==> config.mk <==
export PLATFORM = asap7
export DESIGN_NAME = ps2_tx
export DESIGN_NICKNAME = d
export VERILOG_FILES = /design/src/rtl/ps2_defines_pkg.sv /design/src/rtl/ps2_sync_filter.sv /design/src/rtl/ps2_tx.sv
export SDC_FILE = /design/constraint.sdc
export NUM_CORES = 1
export LEC_CHECK = 0
export BUFFER_PORTS_ARGS = -buffer_cell BUFx2_ASAP7_75t_R
export CORE_UTILIZATION = 55
export CORNER = TC
export CTS_CLUSTER_SIZE = 16
export DETAILED_ROUTE_END_ITERATION = 6
export PLACE_DENSITY_LB_ADDON = 0.3
export SLEW_MARGIN = 25
export SYNTH_ARGS = -nofsm -noshare
export SYNTH_HDL_FRONTEND = slang
export SYNTH_HIERARCHICAL = 1
export SYNTH_MINIMUM_KEEP_SIZE = 0
export SYNTH_SLANG_ARGS = --single-unit
==> constraint.sdc <==
# times in ps, capacitances in fF
create_clock -name clk -period 970 [get_ports clk]
set_input_delay 145.5 -clock clk [delete_from_list [all_inputs] [get_ports clk]]
set_output_delay 145.5 -clock clk [all_outputs]
set_load 1 [all_outputs]
==> src/rtl/ps2_defines_pkg.sv <==
// Shared PS/2 definitions: transmit FSM encoding, frame geometry and parity helper.
// Used by both the host transmitter and the receiver.
package ps2_defines_pkg;

  localparam int DATA_BITS  = 8;
  localparam int FRAME_BITS = 11;  // start, 8 data, parity, stop

  typedef enum logic [2:0] {
    ST_IDLE,
    ST_INHIBIT,
    ST_REQUEST,
    ST_SHIFT,
    ST_STOP,
    ST_ACK,
    ST_WAIT_RELEASE
  } ps2_tx_state_t;

  function automatic logic odd_parity(input logic [DATA_BITS-1:0] d);
    return ~(^d);
  endfunction

endpackage

==> src/rtl/ps2_sync_filter.sv <==
// Two-flop synchronizer for PS/2 clock and data, plus a glitch filter on the clock
// that flags filtered 1->0 transitions.
module ps2_sync_filter #(
  parameter int FILTER_CYCLES = 8
) (
  input  logic clk,
  input  logic rst,
  input  logic i_clk_raw,
  input  logic i_data_raw,
  output logic o_clk_filt,
  output logic o_data_sync,
  output logic o_clk_fall
);

  localparam int             FW       = $clog2(FILTER_CYCLES) + 1;
  localparam logic [FW-1:0]  FLT_LAST = FW'(FILTER_CYCLES - 1);

  logic          r_clk_meta, r_clk_sync;
  logic          r_data_meta, r_data_sync;
  logic          r_clk_filt;
  logic          r_fall;
  logic [FW-1:0] r_flt_cnt;

  // NOTE: sequential state uses non-blocking assignments; the idle bus level is 1, so
  // the synchronizer and filter come out of reset high to avoid a spurious edge.
  always_ff @(posedge clk or negedge rst) begin
    if (!rst) begin
      r_clk_meta  <= 1'b1;
      r_clk_sync  <= 1'b1;
      r_data_meta <= 1'b1;
      r_data_sync <= 1'b1;
      r_clk_filt  <= 1'b1;
      r_fall      <= 1'b0;
      r_flt_cnt   <= '0;
    end else begin
      r_clk_meta  <= i_clk_raw;
      r_clk_sync  <= r_clk_meta;
      r_data_meta <= i_data_raw;
      r_data_sync <= r_data_meta;
      r_fall      <= 1'b0;
      if (r_clk_sync != r_clk_filt) begin
        // The FILTER_CYCLES-th consecutive differing sample flips the level.
        if (r_flt_cnt == FLT_LAST) begin
          r_clk_filt <= r_clk_sync;
          r_fall     <= r_clk_filt;
          r_flt_cnt  <= '0;
        end else begin
          r_flt_cnt <= r_flt_cnt + FW'(1);
        end
      end else begin
        r_flt_cnt <= '0;
      end
    end
  end

  assign o_clk_filt  = r_clk_filt;
  assign o_data_sync = r_data_sync;
  assign o_clk_fall  = r_fall;

endmodule

==> src/rtl/ps2_tx.sv <==
// PS/2 host-to-device transmitter: inhibit, request-to-send, bit shifting on device
// clock falling edges, ACK check and inter-edge timeout. Lines are open-drain enables.
module ps2_tx
  import ps2_defines_pkg::*;
#(
  parameter int INHIBIT_CYCLES = 5000,
  parameter int TIMEOUT_CYCLES = 750000,
  parameter int FILTER_CYCLES  = 8
) (
  input  logic       clk,
  input  logic       rst,
  input  logic       ps2_clk_i,
  output logic       ps2_clk_w,
  output logic       ps2_clk_o,
  input  logic       ps2_data_i,
  output logic       ps2_data_w,
  output logic       ps2_data_o,
  input  logic       tx_en,
  input  logic       send_req,
  input  logic [7:0] send_data,
  output logic       send_done,
  output logic       send_err,
  output logic       tx_idle
);

  localparam int            IW       = $clog2(INHIBIT_CYCLES + 1);
  localparam int            TW       = $clog2(TIMEOUT_CYCLES + 1);
  localparam logic [IW-1:0] INH_LAST = IW'(INHIBIT_CYCLES - 1);
  localparam logic [IW-1:0] INH_PRE  = IW'(INHIBIT_CYCLES - 2);
  localparam logic [TW-1:0] TO_LAST  = TW'(TIMEOUT_CYCLES - 1);
  localparam logic [3:0]    LAST_BIT = 4'(FRAME_BITS - 2);

  logic w_clk_filt, w_data_sync, w_fall;

  ps2_sync_filter #(
    .FILTER_CYCLES(FILTER_CYCLES)
  ) u_sync (
    .clk        (clk),
    .rst        (rst),
    .i_clk_raw  (ps2_clk_i),
    .i_data_raw (ps2_data_i),
    .o_clk_filt (w_clk_filt),
    .o_data_sync(w_data_sync),
    .o_clk_fall (w_fall)
  );

  ps2_tx_state_t r_state, w_state_nxt;
  logic          r_clk_w, w_clk_w_nxt;
  logic          r_data_w, w_data_w_nxt;
  logic          r_done, w_done_nxt;
  logic          r_err, w_err_nxt;
  logic          r_ack_err, w_ack_err_nxt;
  logic [IW-1:0] r_inh_cnt, w_inh_cnt_nxt;
  logic [TW-1:0] r_to_cnt, w_to_cnt_nxt;
  logic [3:0]    r_bit_cnt, w_bit_cnt_nxt;
  logic [8:0]    r_shift, w_shift_nxt;
  logic          w_active;

  assign w_active = r_state inside {ST_REQUEST, ST_SHIFT, ST_STOP, ST_ACK, ST_WAIT_RELEASE};

  // NOTE: every variable gets a default before the case so no path infers a latch.
  always_comb begin
    w_state_nxt   = r_state;
    w_clk_w_nxt   = r_clk_w;
    w_data_w_nxt  = r_data_w;
    w_done_nxt    = 1'b0;
    w_err_nxt     = 1'b0;
    w_ack_err_nxt = r_ack_err;
    w_inh_cnt_nxt = r_inh_cnt;
    w_to_cnt_nxt  = '0;
    w_bit_cnt_nxt = r_bit_cnt;
    w_shift_nxt   = r_shift;

    if (w_active) w_to_cnt_nxt = w_fall ? '0 : r_to_cnt + TW'(1);

    case (r_state)
      ST_IDLE: begin
        w_clk_w_nxt  = 1'b0;
        w_data_w_nxt = 1'b0;
        if (tx_en && send_req) begin
          w_shift_nxt   = {odd_parity(send_data), send_data};
          w_inh_cnt_nxt = '0;
          w_bit_cnt_nxt = '0;
          w_ack_err_nxt = 1'b0;
          w_clk_w_nxt   = 1'b1;
          w_state_nxt   = ST_INHIBIT;
        end
      end
      ST_INHIBIT: begin
        w_inh_cnt_nxt = r_inh_cnt + IW'(1);
        if (r_inh_cnt == INH_LAST) begin
          w_clk_w_nxt  = 1'b0;
          w_data_w_nxt = 1'b1;
          w_state_nxt  = ST_REQUEST;
        end else if (r_inh_cnt == INH_PRE) begin
          w_data_w_nxt = 1'b1;
        end
      end
      ST_REQUEST: begin
        if (w_fall) begin
          w_data_w_nxt  = ~r_shift[0];
          w_shift_nxt   = {1'b0, r_shift[8:1]};
          w_bit_cnt_nxt = 4'd1;
          w_state_nxt   = ST_SHIFT;
        end
      end
      ST_SHIFT: begin
        if (w_fall) begin
          if (r_bit_cnt == LAST_BIT) begin
            w_data_w_nxt = 1'b0;
            w_state_nxt  = ST_STOP;
          end else begin
            w_data_w_nxt  = ~r_shift[0];
            w_shift_nxt   = {1'b0, r_shift[8:1]};
            w_bit_cnt_nxt = r_bit_cnt + 4'd1;
          end
        end
      end
      ST_STOP: begin
        if (w_fall) w_state_nxt = ST_ACK;
      end
      ST_ACK: begin
        // Device holds data low through the low phase of the 11th clock to ACK.
        w_ack_err_nxt = w_data_sync;
        w_state_nxt   = ST_WAIT_RELEASE;
      end
      ST_WAIT_RELEASE: begin
        if (w_clk_filt && w_data_sync) begin
          w_done_nxt  = 1'b1;
          w_err_nxt   = r_ack_err;
          w_state_nxt = ST_IDLE;
        end
      end
      default: w_state_nxt = ST_IDLE;
    endcase

    if (w_active && !w_fall && (r_to_cnt == TO_LAST)) begin
      w_clk_w_nxt  = 1'b0;
      w_data_w_nxt = 1'b0;
      w_done_nxt   = 1'b1;
      w_err_nxt    = 1'b1;
      w_state_nxt  = ST_IDLE;
    end
  end

  always_ff @(posedge clk or negedge rst) begin
    if (!rst) begin
      r_state   <= ST_IDLE;
      r_clk_w   <= 1'b0;
      r_data_w  <= 1'b0;
      r_done    <= 1'b0;
      r_err     <= 1'b0;
      r_ack_err <= 1'b0;
      r_inh_cnt <= '0;
      r_to_cnt  <= '0;
      r_bit_cnt <= '0;
      r_shift   <= '0;
    end else begin
      r_state   <= w_state_nxt;
      r_clk_w   <= w_clk_w_nxt;
      r_data_w  <= w_data_w_nxt;
      r_done    <= w_done_nxt;
      r_err     <= w_err_nxt;
      r_ack_err <= w_ack_err_nxt;
      r_inh_cnt <= w_inh_cnt_nxt;
      r_to_cnt  <= w_to_cnt_nxt;
      r_bit_cnt <= w_bit_cnt_nxt;
      r_shift   <= w_shift_nxt;
    end
  end

  assign ps2_clk_w  = r_clk_w;
  assign ps2_data_w = r_data_w;
  assign ps2_clk_o  = 1'b0;
  assign ps2_data_o = 1'b0;
  assign send_done  = r_done;
  assign send_err   = r_err;
  assign tx_idle    = (r_state == ST_IDLE);

endmodule

==> asap7_excerpts/config.mk <==
# Excerpt of asap7/config.mk
# The design's config.mk overrides what is set with ?=.
export DONT_USE_CELLS          = *x1p*_ASAP7* *xp*_ASAP7*
export DONT_USE_CELLS          += SDF* ICG*
export IO_PLACER_H             ?= M4
export IO_PLACER_V             ?= M5
export MIN_ROUTING_LAYER       ?= M2
export MIN_CLK_ROUTING_LAYER   ?= M4
export MAX_ROUTING_LAYER       ?= M7
==> asap7_excerpts/tech.lef <==
# Excerpt of asap7/lef/asap7_tech_1x_201209.lef
LAYER M1
  TYPE ROUTING ;
  DIRECTION VERTICAL ;
  PITCH 0.036 ;
  WIDTH 0.018 ;
END M1
LAYER M2
  TYPE ROUTING ;
  DIRECTION HORIZONTAL ;
  WIDTH 0.018 ;
  PITCH 0.045 0.036 ;
END M2
LAYER M3
  TYPE ROUTING ;
  DIRECTION VERTICAL ;
  PITCH 0.036 ;
  WIDTH 0.018 ;
END M3
LAYER M4
  TYPE ROUTING ;
  DIRECTION HORIZONTAL ;
  PITCH 0.048 ;
  WIDTH 0.024 ;
END M4
LAYER M5
  TYPE ROUTING ;
  DIRECTION VERTICAL ;
  PITCH 0.048 ;
  WIDTH 0.024 ;
END M5
LAYER M6
  TYPE ROUTING ;
  DIRECTION HORIZONTAL ;
  PITCH 0.064 ;
  WIDTH 0.032 ;
END M6
LAYER M7
  TYPE ROUTING ;
  DIRECTION VERTICAL ;
  PITCH 0.064 ;
  WIDTH 0.032 ;
  TYPE ROUTING ;
  DIRECTION VERTICAL ;
END M7
# Excerpt of asap7/lef/asap7sc7p5t_28_R_1x_220121a.lef
SITE asap7sc7p5t
  CLASS CORE ;
  SIZE 0.054 BY 0.270 ;
END asap7sc7p5t
==> asap7_excerpts/setRC.tcl <==
# Excerpt of asap7/setRC.tcl
# kohm/um and fF/um, for estimates until the routed wires are extracted.
set_layer_rc -layer M2 -resistance 4.62311E-02 -capacitance 1.84542E-01
set_layer_rc -layer M3 -resistance 3.63251E-02 -capacitance 1.53955E-01
set_layer_rc -layer M4 -resistance 2.03083E-02 -capacitance 1.89434E-01
set_layer_rc -layer M5 -resistance 1.93005E-02 -capacitance 1.71593E-01
set_layer_rc -layer M6 -resistance 1.18619E-02 -capacitance 1.76146E-01
set_layer_rc -layer M7 -resistance 1.25311E-02 -capacitance 1.47030E-01
set_wire_rc -signal -resistance 3.23151E-02 -capacitance 1.73323E-01
set_wire_rc -clock -resistance 5.13971E-02 -capacitance 1.44549E-01
==> asap7_excerpts/cells.lib <==
/* Excerpt of the cell library that the flow read, with its values unchanged. Cells: for some kinds
   of gate, the type with the most total area after synthesis of run 1. Some cells of the worst
   setup path after layout of run 1 are included. Some of that path's arcs have their delay table,
   with only the index points near the path's slews and loads. Units and nominal conditions, the
   same in each file, are given once. Other cells, attributes and tables are omitted. */
/* asap7/lib/NLDM/asap7sc7p5t_INVBUF_RVT_TT_nldm_220122.lib.gz */
library (asap7sc7p5t_INVBUF_RVT_TT_nldm_211120) {
  delay_model : table_lookup;
  capacitive_load_unit (1,ff);
  leakage_power_unit : "1pW";
  time_unit : "1ps";
  voltage_unit : "1V";
  input_threshold_pct_fall : 50;
  input_threshold_pct_rise : 50;
  nom_temperature : 25;
  nom_voltage : 0.7;
  output_threshold_pct_fall : 50;
  output_threshold_pct_rise : 50;
  slew_lower_threshold_pct_fall : 10;
  slew_lower_threshold_pct_rise : 10;
  slew_upper_threshold_pct_fall : 90;
  slew_upper_threshold_pct_rise : 90;
  operating_conditions (PVT_0P7V_25C) {
    process : 1;
    temperature : 25;
    voltage : 0.7;
  }
  lu_table_template (delay_template_7x7_x1) {
    variable_1 : input_net_transition;
    variable_2 : total_output_net_capacitance;
  }
  cell (BUFx2_ASAP7_75t_R) {
    area : 0.0729;
    pin (Y) {
      direction : output;
      function : "A";
      max_capacitance : 92.16;
      timing () {
        related_pin : "A";
        timing_sense : positive_unate;
        timing_type : combinational;
        cell_rise (delay_template_7x7_x1) {
          index_1 ("5, 10, 20");
          index_2 ("1.44, 2.88, 5.76");
          values ( \
            "17.1391, 20.4947, 26.5415", \
            "18.9382, 22.2233, 28.3809", \
            "22.2077, 25.515, 31.5351" \
          );
        }
      }
    }
    pin (A) {
      direction : input;
      capacitance : 0.534279;
    }
  }
}
/* asap7/lib/NLDM/asap7sc7p5t_OA_RVT_TT_nldm_211120.lib.gz */
library (asap7sc7p5t_OA_RVT_TT_nldm_211120) {
  cell (OA211x2_ASAP7_75t_R) {
    area : 0.11664;
    leakage_power () {
      value : 158.446;
    }
    pin (Y) {
      direction : output;
      function : "(A1 * B * C) + (A2 * B * C)";
      max_capacitance : 92.16;
    }
    pin (A1) {
      direction : input;
      capacitance : 0.488092;
    }
    pin (A2) {
      direction : input;
      capacitance : 0.516908;
    }
    pin (B) {
      direction : input;
      capacitance : 0.393812;
    }
    pin (C) {
      direction : input;
      capacitance : 0.404454;
    }
  }
}
/* asap7/lib/NLDM/asap7sc7p5t_SEQ_RVT_TT_nldm_220123.lib */
library (asap7sc7p5t_SEQ_RVT_TT_nldm_220123) {
  lu_table_template (delay_template_7x7) {
    variable_1 : input_net_transition;
    variable_2 : total_output_net_capacitance;
  }
  cell (DFFASRHQNx1_ASAP7_75t_R) {
    area : 0.37908;
    leakage_power () {
      value : 288.555;
    }
    pin (QN) {
      direction : output;
      function : "IQN";
      max_capacitance : 46.08;
      timing () {
        related_pin : "CLK";
        timing_sense : non_unate;
        timing_type : rising_edge;
        cell_rise (delay_template_7x7) {
          index_1 ("10, 20, 40");
          index_2 ("5.76, 11.52, 23.04");
          values ( \
            "80.8384, 105.117, 151.12", \
            "84.197, 108.496, 154.343", \
            "89.7751, 114.05, 160.054" \
          );
        }
      }
    }
    pin (CLK) {
      direction : input;
      capacitance : 0.462899;
    }
    pin (D) {
      direction : input;
      capacitance : 0.561679;
    }
    pin (RESETN) {
      direction : input;
      capacitance : 0.73979;
    }
    pin (SETN) {
      direction : input;
      capacitance : 1.07945;
    }
    ff (IQN,IQNN) {
      clear : "!SETN";
      clocked_on : "CLK";
      next_state : "!D";
      preset : "!RESETN";
    }
  }
}
/* asap7/lib/NLDM/asap7sc7p5t_SIMPLE_RVT_TT_nldm_211120.lib.gz */
library (asap7sc7p5t_SIMPLE_RVT_TT_nldm_211120) {
  lu_table_template (delay_template_7x7_x1) {
    variable_1 : input_net_transition;
    variable_2 : total_output_net_capacitance;
  }
  cell (AND3x1_ASAP7_75t_R) {
    area : 0.08748;
    leakage_power () {
      value : 100.76;
    }
    pin (Y) {
      direction : output;
      function : "(A * B * C)";
      max_capacitance : 46.08;
      timing () {
        related_pin : "A";
        timing_sense : positive_unate;
        timing_type : combinational;
        cell_rise (delay_template_7x7_x1) {
          index_1 ("80, 160, 320");
          index_2 ("0.72, 1.44");
          values ( \
            "37.527, 41.366", \
            "46.8281, 50.8046", \
            "59.5596, 63.9331" \
          );
        }
      }
    }
    pin (A) {
      direction : input;
      capacitance : 0.589755;
    }
    pin (B) {
      direction : input;
      capacitance : 0.553015;
    }
    pin (C) {
      direction : input;
      capacitance : 0.55229;
    }
  }
}
Word-level counts from Yosys, hierarchy flattened --
Index checks and enable logic that the tools add are counted.
Operators by class: add/sub/neg operators 4, equality and inequality tests 24, multiplexer cells 46, bitwise logic cells 2, reduce and logical (&&, ||, !) cells 20
Operator list (number):
- $mux W20 | 2
- $mux W9 | 4
- $pmux W9 S3 | 1
- $eq A13 B13 Y1 const B | 2
- $pmux W13 S2 | 1
- $mux W3 | 8
- $mux W4 | 6
- $pmux W3 S7 | 1
- $add A20 B1 Y20 const B | 1
- $eq A20 B20 Y1 const B | 1
- $mux W1 | 18
- $ne A3 B1 Y1 const B | 6
- $add A13 B1 Y13 const B | 1
- $mux W13 | 1
- $pmux W4 S3 | 1
- $reduce_bool A5 Y1 | 2
- $eq A3 B3 Y1 const B | 3
- $add A4 B1 Y4 const B | 2
- $reduce_and A2 Y1 | 4
- $reduce_xor A8 Y1 | 1
- $reduce_and A7 Y1 | 1
- $eq A3 B2 Y1 const B | 2
- $ne A2 B1 Y1 const B | 3
- $reduce_bool A3 Y1 | 2
- other kinds (16) | 22
Word-level totals: bits in registers 64, input bits 14, output and inout port bits 7

Depth between registers and ports, before layout --
Gate-level depths: netlist of run 1.
depth after elaboration 6, gate-level depth with buffers 8

By module --
Netlist of run 1, hierarchy kept.
Modules (own cells, without submodules):
- ps2_tx | instances 1, cells an instance 311, area an instance 44.484 µm², sequential area each 20.470 µm²
- ps2_sync_filter | instances 1, cells an instance 30, area an instance 5.570 µm², sequential area each 3.791 µm²

Worst setup path before layout of run 1 --
No wires, ideal clock.
path kind reg-to-reg, start reg r_to_cnt[0], end reg r_to_cnt[19], setup time 18.8 ps, data arrival time 322.3 ps, required time 951.2 ps, setup slack 628.9 ps, stages on the path, launching flop included 7, path buffers 0, clock period less this slack 341.1 ps, cell sequence DFFASRHQNx1 OR5x1 OR4x1 OR5x1 OR3x1 XNOR2x1 AND2x2
On the way: cells in the longest elaborated chain, start to end 3
Ends and longest elaborated chain:
- start, declared | RTL line ps2_tx.sv:54 | logic [TW-1:0] r_to_cnt, w_to_cnt_nxt;
- start signal, assigned | RTL line ps2_tx.sv:166 | r_to_cnt <= w_to_cnt_nxt;
- $add A20 B1 Y20 | RTL line ps2_tx.sv:74 | if (w_active) w_to_cnt_nxt = w_fall ? '0 : r_to_cnt + TW'(1);
- $mux W20 (2 in a row) | RTL line ps2_tx.sv:74
- named net w_to_cnt_nxt[19] | RTL line ps2_tx.sv:54
The timed path passes the listed nets, and every way through them passes these cells. A chain may end at the register's enable or synchronous reset.

Final worst setup path of run 1 --
start reg r_state[2], end out tx_idle
On the way: cells in the longest elaborated chain, start to end 1
Ends and longest elaborated chain:
- start, declared | RTL line ps2_tx.sv:47 | ps2_tx_state_t r_state, w_state_nxt;
- start signal, assigned | RTL line ps2_tx.sv:159 | r_state <= w_state_nxt;
- $logic_not A3 Y1 | RTL line ps2_tx.sv:178 | assign tx_idle = (r_state == ST_IDLE);
- end, declared | RTL line ps2_tx.sv:23 | output logic tx_idle
Every way passes these cells.

The excerpt's cells in the synthesized netlist of run 1 --
Instances and area:
- DFFASRHQNx1 | number 64, area 24.261 µm²
- OA211x2 | number 19, area 2.216 µm²
- AND3x1 | number 25, area 2.187 µm²
- BUFx2 | number 14, area 1.021 µm²
- other types (25) | number 219, area 20.368 µm²
- total | number 341, area 50.053 µm²

Cell delays on the worst setup path of the routed design of run 1 --
Loads are pin plus wire capacitance. Wire resistance can move a delay away from a plain table lookup.
Launch: path kind reg-to-output, clock arrival at the launching flip-flop 63.4 ps
Arcs:
- DFFASRHQNx1 | arc CLK -> QN, edges rise -> rise, wire delay to the input 0.0 ps, slew at the input 34.3 ps, output load 13.54 fF, arc delay 118.9 ps
- AND3x1 | arc A -> Y, edges rise -> rise, wire delay to the input 1.0 ps, slew at the input 134.9 ps, output load 0.56 fF, arc delay 43.0 ps
- BUFx2 | arc A -> Y, edges rise -> rise, wire delay to the input 0.0 ps, slew at the input 14.1 ps, output load 1.19 fF, arc delay 19.7 ps
End of the path: data arrival time 246.2 ps, required time 824.5 ps, setup slack 578.3 ps

==> results.tsv, run 1 <==
metric	value	unit
run status	completed	
Leakage Power	0.0374	uW
number of remaining DRC errors	0	
combinational fraction of design power	0.376	
pwr/cell area	4290	nW/um2
CP max-delay cell	DFFASRHQNx1	
share of cells above drive strength 1	0.252	
die area	133	um2
P_sw	102	uW
worst reg2reg path depth	6	
Root Driver	BUFx2	
CTS tree	done	
post_cts resized	0	
Detail Placement HPWL	544	um
Reg power frac	0.432	
Setup WS pre-CTS	614	ps
Finished Core Util	0.630	
CP arrival	246	ps
Avg Synthesized Cell Area	0.147	um2
Hold Buf Count CTS	0	
Finish-stage setup viols	0	
maximum VDD drop	1500	uV
first-pass GRT wire length	1320	um
HP Class	flip-flop to flip-flop	
slowest stage delay, CP	119	ps
worst clock skew	6.15	ps
Seq/Total Area, Yosys	0.485	
Core ar.	89.8	um2
#FFs+latches synth	64	
vias in the first global route	3088	
final worst slack	578	ps
row count	35	
Worst path depth	2	
Worst Tran Pin Value	203	ps
chip width	11.5	um
Detailed Route Iter0 Violations	91	
P_int	140	uW
GPL Wtd Cong	0.534	
total gr overflow	0	
critical-path cell list	AND3x1 > BUFx2	
first-pass iteration count of the detailed router	4	
via count	3337	
clk slew on worst S/H paths	34	ps
drt total wl	769	um
Vias/cell	6.74	
H-tree lvl count	3	
Slew HR	0.366	
final hold vios	0	
setup bufs post-CTS	0	
largest buffer count on any clock path	2	
Slew Viols, Final	0	
wire per inst	1.55	um
Worst setup EP type	output port	
Layout area overhead	13.1	%
reg-to-reg critical path startpoint	r_to_cnt[0]	
Tot GR Track Use	0.0736	
CP Launch Type	flip-flop	
crit-path leading delay family	flip-flops	
RSZ-0062 raised after global routing	no	
cells after synthesis	341	
I/O pin count	21	
crit path time final	392	ps
Skew-Pair Late Insertion Delay	65	ps
period utilization	0.404	
hold endpoint	u_sync/r_clk_sync	
Worst R2R End	r_to_cnt[19]	
WP buf/inv	1	
# port buffers	18	
crit path kind	flip-flop to output port	
antenna viol nets, final	0	
FMAX	2550	MHz
worst hold path depth	1	
YS warnings	33	
Min-Delay Startpoint	u_sync/r_clk_meta	
largest net degree at the start of global routing	65	
initial core utilization	0.557	
clock sink total	64	
post-synth cell types	29	
Ant. Diodes	0	
worst-path maximum fanout	17	
Reg2Reg Setup Slack	605	ps
setup TNS	0	ps
count of max-cap constraint violations	0	
Cell Area, Synth	50.1	um2
nets	434	
WP data required	825	ps
number of CTS-inserted buffers	9	
Clock power frac	0.192	
Net Sw Frac	0.421	
Die H	11.5	um
-- sequential cells by signal, indices dropped and copies added, names as in the netlist --
signal and count:
ps2_clk_w 1, ps2_data_w 1, r_ack_err 1, r_bit_cnt 4, r_inh_cnt 13, r_shift 9
r_state 3, r_to_cnt 20, send_done 1, send_err 1, u_sync/o_clk_fall 1, u_sync/o_clk_filt 1
u_sync/o_data_sync 1, u_sync/r_clk_meta 1, u_sync/r_clk_sync 1, u_sync/r_data_meta 1, u_sync/r_flt_cnt 4
-- worst max-delay path by stage --
stage	to	from
after floorplan	r_to_cnt[19]	r_to_cnt[0]
after global placement	r_to_cnt[19]	r_to_cnt[0]
after detailed placement	r_to_cnt[19]	r_to_cnt[0]
after CTS	tx_idle	r_state[2]
after global routing	tx_idle	r_state[2]
final	tx_idle	r_state[2]
-- power groups by stage --
stage | Combinational (uW) | Sequential [uW] | Clock, uW
after floorplan | 90.5 | 98.1 | 0
after global placement | 89.7 | 106 | 0
after detailed placement | 91.0 | 107 | 0
after CTS | 91.1 | 105 | 47.2
after global routing | 96.1 | 106 | 49.7
final | 91.3 | 105 | 46.6
-- Yosys cell counts --
cell,n,area (um2)
DFFASRHQNx1,64,24.3
INVx1,35,1.53
AND3x1,25,2.19
AO21x1,23,2.01
NAND2x1,21,1.84
OA211x2,19,2.22
AND2x2,16,1.40
OR3x1,16,1.40
AOI21x1,14,1.63
BUFx2,14,1.02
OAI21x1,14,1.63
OA21x2,12,1.22
NOR2x1,11,0.962
OR2x2,11,0.962
OR4x1,9,0.919
AND4x1,8,0.816
XOR2x2,7,1.12
XNOR2x2,6,0.962
AND5x1,3,0.350
AO32x1,2,0.233
OR5x1,2,0.233
TIEHIx1,2,0.0875
AOI211x1,1,0.175
AOI221x1,1,0.204
NOR2x2,1,0.146
NOR3x1,1,0.160
OAI22x1,1,0.146
TIELOx1,1,0.0437
XNOR2x1,1,0.175
-- final cells by class --
cell class / instances / area (um2)
Multi-Input combinational cell: 225 / 23.1
Inverter: 35 / 1.53
Clock buffer: 10 / 0.831
Fill cell: 484 / 33.2
Sequential cell: 64 / 24.3
Timing Repair Buffer: 19 / 1.40
Tap cell: 70 / 2.04
Clock inverter: 6 / 0.525
Tie cell: 66 / 2.89
-- cells by family after synthesis --
kind of cell	synth area share
and+or+nand+nor	0.227
AOI/OAI and AO/OA	0.189
buffers and inverters	0.0510
DFF	0.485
xor gates and xnor gates	0.0452
other	0.00262
-- per-stage QoR --
step                      instance area (um2)  total power, uW  hold slack (ps)  std cells
after floorplan                          52.8              189             46.6        404
after global placement                   55.2              196             47.0        479
after detailed placement                 55.2              198             47.2        479
after CTS                                56.6              243             39.9        495
after global routing                     56.6              252             41.5        495
final                                    56.6              243             40.0        495
-- metal layers --
metal | routed length (um) | up-vias | GRT usage | share of wire
M7 | 0 | - | 0 | 0
M6 | 0 | 0 | 0 | 0
M5 | 31 | 0 | 0.0313 | 0.040
M4 | 52 | 34 | 0.0149 | 0.068
M3 | 390 | 150 | 0.145 | 0.51
M2 | 295 | 1883 | 0.171 | 0.38
M1 | - | 1270 | - | -
-- worst reg2reg max path: cells and delay by family, from the launching register on --
family / cells / stage delay (ps)
simple gates: 5 / 249
xor+xnor: 1 / 14
flops: 1 / 84
-- cells in the final DEF, fill, tap and decap left out --
master,instances
XNOR2x2,6
AOI21x1,14
AND3x1,25
INVx4,1
AO32x1,2
BUFx2,27
AND4x1,8
AOI211x1,1
OR5x1,2
DFFASRHQNx1,64
OA21x2,12
TIELOx1,2
AO21x1,23
AND5x1,3
AND2x2,16
OR3x1,16
INVx1,35
NOR3x1,1
OAI22x1,1
NOR2x1,11
NOR2x2,1
INVx6,1
OAI21x1,14
XOR2x2,7
AOI221x1,1
NAND2x1,21
INVx3,3
INVx5,1
TIEHIx1,64
XNOR2x1,1
BUFx3,1
OR4x1,9
OR2x2,11
OA211x2,19
BUFx8,1
Power figures use the tool's default switching activity.
==> run 2: changes to the inputs <==
ABC_AREA = 1   (was default)
clock period = 390 ps   (was 970 ps; I/O delays follow)
==> run 2 against run 1 <==
Net effect: setup slack got worse by 530 ps; routed wire length increased by 23%; final area increased by 20%; critical path depth increased by 5; first-iteration DRC count decreased by 21%; clock power increased to 2.9 times the previous value; largest cell class is now multi-input gates; sequential share of layout area decreased by 7.0 points; clock skew decreased by 0.22 ps; die area increased by 17%.
==> results.tsv, run 2 <==
metric	value	unit	change
total gr overflow	0		unchanged
chip width	12.5	um	was 11.5 um
RSZ-0062 raised after global routing	no		unchanged
most common cell after layout, fill and taps aside	NOR2x1		
maximum VDD drop	7150	uV	was 1500 uV
post_cts resized	0		unchanged
initial core utilization	0.563		was 0.557
drt total wl	943	um	was 769 um
top flop regs	r_to_cnt: 20 flops, r_inh_cnt: 13 flops, r_shift: 9 flops		unchanged
antenna viol nets, final	0		unchanged
# port buffers	18		unchanged
YS warnings	33		unchanged
#FFs+latches synth	64		unchanged
Skew-Pair Late Insertion Delay	64	ps	was 65 ps
Finish-stage setup viols	0		unchanged
pwr/cell area	12100	nW/um2	was 4290 nW/um2
CTS tree	done		unchanged
Avg Synthesized Cell Area	0.133	um2	was 0.147 um2
post-synth cell types	38		was 29
vias in the first global route	3702		was 3088
row count	38		was 35
clk slew on worst S/H paths	35	ps	was 34 ps
number of remaining DRC errors	0		unchanged
largest net degree at the start of global routing	42		was 65
commonest register cell after synthesis	DFFASRHQNx1		unchanged
Vias/cell	6.17		was 6.74
crit path time final	337	ps	
via count	3851		was 3337
Cell Area, Synth	60.2	um2	was 50.1 um2
area leader, netlist	DFFASRHQNx1		unchanged
FMAX	2970	MHz	
final hold vios	0		unchanged
largest buffer count on any clock path	2		unchanged
first-pass GRT wire length	1620	um	was 1320 um
most frequent cells in the layout	69 x NOR2x1, 64 x INVx1, 64 x DFFASRHQNx1, 64 x TIEHIx1, 52 x NAND2x1		was 64 x DFFASRHQNx1, 64 x TIEHIx1, 35 x INVx1
Seq/Total Area, Yosys	0.403		was 0.485
most common cell in the netlist	NOR2x1		was DFFASRHQNx1
HP Class	input port to async pin		was flip-flop to flip-flop
period utilization	0.864		
Slew Viols, Final	0		unchanged
nets	557		was 434
max reg flops	20		unchanged
crit path kind	flip-flop to flip-flop		was flip-flop to output port
die area	155	um2	was 133 um2
share of cells above drive strength 1	0.203		was 0.252
count of max-cap constraint violations	0		unchanged
I/O pin count	21		unchanged
Leakage Power	0.0437	uW	was 0.0374 uW
Detail Placement HPWL	733	um	was 544 um
Ant. Diodes	0		unchanged
worst clock skew	5.93	ps	was 6.15 ps
fraction of synthesized cell area taken by the top area cell type	0.403		was 0.485
CP Launch Type	flip-flop		unchanged
worst-path maximum fanout	13		was 17
clock sink total	64		unchanged
asr flop ratio synth	1.00		unchanged
Slew HR	0.576		was 0.366
first-pass iteration count of the detailed router	4		unchanged
Detailed Route Iter0 Violations	72		was 91
GPL Wtd Cong	0.517		was 0.534
number of CTS-inserted buffers	9		unchanged
Core ar.	107	um2	was 89.8 um2
wire per inst	1.51	um	was 1.55 um
Top reg by flops	r_to_cnt		unchanged
Post-synth top cells	69 x NOR2x1, 64 x DFFASRHQNx1, 64 x INVx1, 52 x NAND2x1, 35 x AO21x1		was 64 x DFFASRHQNx1, 35 x INVx1, 25 x AND3x1, 23 x AO21x1, 21 x NAND2x1
Worst Tran Pin Value	136	ps	was 203 ps
tightest hold margin	21.4	ps	was 40.0 ps
Worst setup EP type	flip-flop		was output port
CP arrival	385	ps	was 246 ps
run status	completed		unchanged
WP data required	438	ps	was 825 ps
Synth area leaders	DFFASRHQNx1 40%, NOR2x1 10%, NAND2x1 7.6%, AO21x1 5.1%, INVx1 4.6%		was DFFASRHQNx1 48%, OA211x2 4.4%, AND3x1 4.4%, AO21x1 4.0%, NAND2x1 3.7%
Layout area overhead	12.4	%	was 13.1%
H-tree lvl count	3		unchanged
setup bufs post-CTS	0		unchanged
Die H	12.5	um	was 11.5 um
Tot GR Track Use	0.0803		was 0.0736
cells after synthesis	452		was 341
Root Driver	BUFx2		unchanged
setup TNS	0	ps	unchanged
[run 2: cell types whose count changed after synthesis, moves of 5 or more]
| cell | previous run | this run |
|---|---|---|
| NAND3x1 | 0 | 10 |
| OR3x1 | 16 | 0 |
| OR2x2 | 11 | 1 |
| OA211x2 | 19 | 1 |
| BUFx2 | 14 | 5 |
| NOR2x1 | 11 | 69 |
| AO21x1 | 23 | 35 |
| OR4x1 | 9 | 3 |
| AND3x1 | 25 | 20 |
| NAND2x2 | 0 | 8 |
| NOR2x2 | 1 | 8 |
| INVx1 | 35 | 64 |
| NAND2x1 | 21 | 52 |
[run 2: final timing paths]
kind,from,to,slack (ps),depth (start not counted)
setup / recovery,r_state[0],r_inh_cnt[9],53,7
hold / removal,rst,u_sync/r_flt_cnt[3],21,2
setup reg to reg,r_state[0],r_inh_cnt[9],53,7
hold reg to reg,u_sync/r_data_meta,u_sync/o_data_sync,46,1
max in group asynchronous,rst,r_to_cnt[12],248,3
min in group clk,ps2_clk_i,u_sync/r_clk_meta,24,3
[run 2: report_power, final]
group          internal [uW]  leakage, uW  switching, uW
clock network           63.2      0.00194           72.9
registers                204      0.00976           41.8
logic                    170       0.0320            271
[run 2: kinds of logic (layout without fill, tap and decap cells)]
logic type	after synthesis	count (layout)	synth area share
DFF	64	64	0.403
and+or+nand+nor	196	196	0.320
other	3	66	0.00218
buffers and inverters	84	117	0.0799
xor gates and xnor gates	12	12	0.0322
AOI/OAI and AO/OA	93	93	0.163
[run 2: metrics by stage]
| step | util | cell area (um2) | instances | setup slack (ps) | power, uW |
|---|---|---|---|---|---|
| 2_1_floorplan | - | 63.0 | 515 | 97.5 | 660 |
| 3_5_place_dp | 0.614 | 65.7 | 603 | 63.1 | 692 |
| 4_1_cts | 0.631 | 67.5 | 621 | 53.5 | 826 |
| 6_report | 0.633 | 67.7 | 624 | 53.1 | 822 |
| 5_1_grt | 0.633 | 67.7 | 624 | 39.0 | 857 |
| 3_3_place_gp | 0.614 | 65.7 | 603 | 67.7 | 685 |
[run 2: critical path: stages, from the launching register on]
cell and delay [ps]:
DFFASRHQNx1 87, INVx2 43, NAND2x2 47, INVx4 21, NOR2x1 50, AND2x2 35
AO21x1 15, AND2x2 19
[run 2: cell type report]
cell class	instances	area [um2]
repair buffers	27	2.03
multi-input cells	301	31.0
fillers	592	39.2
well taps	76	2.22
clock buffers	13	1.39
flip-flops and latches	64	24.3
inverters	74	3.63
tie cells	66	2.89
clock inverters	3	0.262
[run 2: timing repair]
item	in CTS	in global routing
endpoints found under the setup margin	0	0
hold buffers	2	3
hold endpoints to repair	2	4
[run 2: routing by layer]
layer	wire, um	GRT usage	part of all wire	vias up
M2	365	0.185	0.39	2106
M7	0	0	0	-
M3	481	0.164	0.51	170
M5	27	0.0260	0.029	0
M6	0	0	0	0
M1	-	-	-	1546
M4	69	0.0194	0.073	29
==> run 3: changes to the inputs <==
ABC_AREA = default   (was 1)
==> run 3 against run 2 <==
Net effect: register-to-register slack worse by 18 ps; power fell by 24%; sequential share of layout area increased by 6.4 points; clock-buffer cell count unchanged; via count decreased by 14%; largest cell class is now flip-flops and latches; critical path depth shrank 1; largest power group unchanged; critical path type unchanged.
==> results.tsv, run 3 (synthesis results as in run 1) <==
metric	value	unit	change
run status	completed		unchanged
number of remaining DRC errors	0		unchanged
initial core utilization	0.557		was 0.563
period utilization	0.911		was 0.864
Die H	11.5	um	was 12.5 um
Critical Path Most Common Cell	OR5x1		was AND2x2
crit path time final	355	ps	was 337 ps
RSZ-0062 raised after global routing	no		unchanged
max reg flops	20		unchanged
Slew HR	0.475		was 0.576
GPL Wtd Cong	0.547		was 0.517
Top reg by flops	r_to_cnt		unchanged
placed cells	485		was 603
WP data required	436	ps	was 438 ps
CTS tree	done		unchanged
WP buf/inv	0		was 2
Finished Core Util	0.639		was 0.633
Leakage Power	0.0385	uW	was 0.0437 uW
most frequent cells in the layout	64 x DFFASRHQNx1, 64 x TIEHIx1, 35 x INVx1		was 69 x NOR2x1, 64 x INVx1, 64 x DFFASRHQNx1, 64 x TIEHIx1, 52 x NAND2x1
setup bufs post-CTS	0		unchanged
first-pass GRT wire length	1370	um	was 1620 um
crit path kind	flip-flop to flip-flop		unchanged
chip width	11.5	um	was 12.5 um
FMAX	2820	MHz	was 2970 MHz
setup TNS	0	ps	unchanged
Detail Placement HPWL	568	um	was 733 um
Vias/cell	6.62		was 6.17
Tot GR Track Use	0.0764		was 0.0803
Non-Filler Instances	502		was 624
CP arrival	401	ps	was 385 ps
critical-path cell list	OR5x1 > OR4x1 > OR5x1 > OR3x1 > XNOR2x1 > AND2x2		was INVx2 > NAND2x2 > INVx4 > NOR2x1 > AND2x2 > AO21x1 > AND2x2
Finish-stage setup viols	0		unchanged
CP max-delay cell	DFFASRHQNx1		unchanged
clk slew on worst S/H paths	31	ps	was 35 ps
crit-path leading delay family	simple AND/OR/NAND/NOR gates		unchanged
GRT Max-Usage Layer	M2		unchanged
Skew-Pair Late Insertion Delay	64	ps	about the same
clock sink total	64		unchanged
share of cells above drive strength 1	0.264		was 0.203
largest buffer count on any clock path	2		unchanged
HP Class	input port to flip-flop		was input port to async pin
wire per inst	1.56	um	was 1.51 um
maximum VDD drop	3940	uV	was 7150 uV
M2 Use GR	0.178		was 0.185
total gr overflow	0		unchanged
Worst setup EP type	flip-flop		unchanged
# port buffers	18		unchanged
largest net degree at the start of global routing	36		was 42
vias in the first global route	3074		was 3702
CP Launch Type	flip-flop		unchanged
grt M3 use	0.149		was 0.164
Root Driver	BUFx2		unchanged
Detailed Route Iter0 Violations	82		was 72
Worst Tran Pin Value	168	ps	was 136 ps
pwr/cell area	10900	nW/um2	was 12100 nW/um2
first-pass iteration count of the detailed router	4		unchanged
count of max-cap constraint violations	0		unchanged
H-tree lvl count	3		unchanged
Hold Buf Count CTS	2		unchanged
row count	35		was 38
die area	133	um2	was 155 um2
I/O pin count	21		unchanged
Ant. Diodes	0		unchanged
slowest stage delay, CP	78	ps	was 87 ps
Slew Viols, Final	0		unchanged
worst clock skew	5.56	ps	was 5.93 ps
Core ar.	89.8	um2	was 107 um2
final hold vios	0		unchanged
top flop regs	r_to_cnt: 20 flops, r_inh_cnt: 13 flops, r_shift: 9 flops		unchanged
Layout area overhead	14.7	%	was 12.4%
# fillers	465		was 592
antenna viol nets, final	0		unchanged
nets	442		was 557
GR Layer Usage M4	0.0152		was 0.0194
drt total wl	782	um	was 943 um
via count	3325		was 3851
post_cts resized	0		unchanged
number of CTS-inserted buffers	9		unchanged
worst-path maximum fanout	6		was 13
## run 3: cell types whose count changed in the layout (fill, tap and decap cells not counted), moves of 5 or more
cell,delta
NAND2x1,-31
AND3x1,+5
OR2x2,+10
OR3x1,+16
INVx1,-29
OA211x2,+18
OR4x1,+6
AO21x1,-12
NOR2x1,-58
NOR2x2,-7
NAND3x1,-10
NAND2x2,-8
## run 3: final timing paths
path                                    from                   to  slack, ps  depth (start not counted)
setup / recovery                 r_to_cnt[2]         r_to_cnt[19]         35                          6
hold / removal                     ps2_clk_i    u_sync/r_clk_meta          7                          2
setup reg to reg                 r_to_cnt[2]         r_to_cnt[19]         35                          6
hold reg to reg            u_sync/r_clk_meta    u_sync/r_clk_sync         41                          1
max in group asynchronous                rst  u_sync/r_flt_cnt[1]        276                          2
min in group asynchronous                rst             send_err         21                          1
## run 3: final cells by class
class / instances / area (um2) / share of cell area
Sequential cell: 64 / 24.3 / 0.423
Multi-Input combinational cell: 225 / 23.1 / 0.403
Tie cell: 66 / 2.89 / 0.0503
Timing Repair Buffer: 27 / 2.13 / 0.0371
Tap cell: 70 / 2.04 / 0.0356
Inverter: 35 / 1.53 / 0.0267
Clock buffer: 13 / 1.28 / 0.0224
Clock inverter: 2 / 0.146 / 0.00254
## run 3: routing by layer
layer / wire [um] / up-vias / part of all wire
M3: 397 / 165 / 0.51
M2: 295 / 1839 / 0.38
M4: 60 / 36 / 0.077
M1: - / 1285 / -
M7: 0 / - / 0
M6: 0 / 0 / 0
M5: 28 / 0 / 0.036
## run 3: metrics by stage
stage | power, uW | worst slack (ps) | area (um2) | hold slack (ps)
CTS | 626 | 35.2 | 57.4 | 5.90
finish | 625 | 34.8 | 57.4 | 7.23
detailed placement | 506 | 43.9 | 55.8 | 47.3
global route | 651 | 25.0 | 57.4 | 2.13
global placement | 502 | 47.5 | 55.8 | 46.8
floorplan | 469 | 48.9 | 52.8 | 31.8
## run 3: where the power goes
| group | leakage [uW] | internal (uW) | switching [uW] |
|---|---|---|---|
| registers | 0.0100 | 201 | 41.7 |
| logic | 0.0268 | 120 | 139 |
| clock network | 0.00162 | 55.3 | 67.6 |
| total | 0.0385 | 377 | 249 |
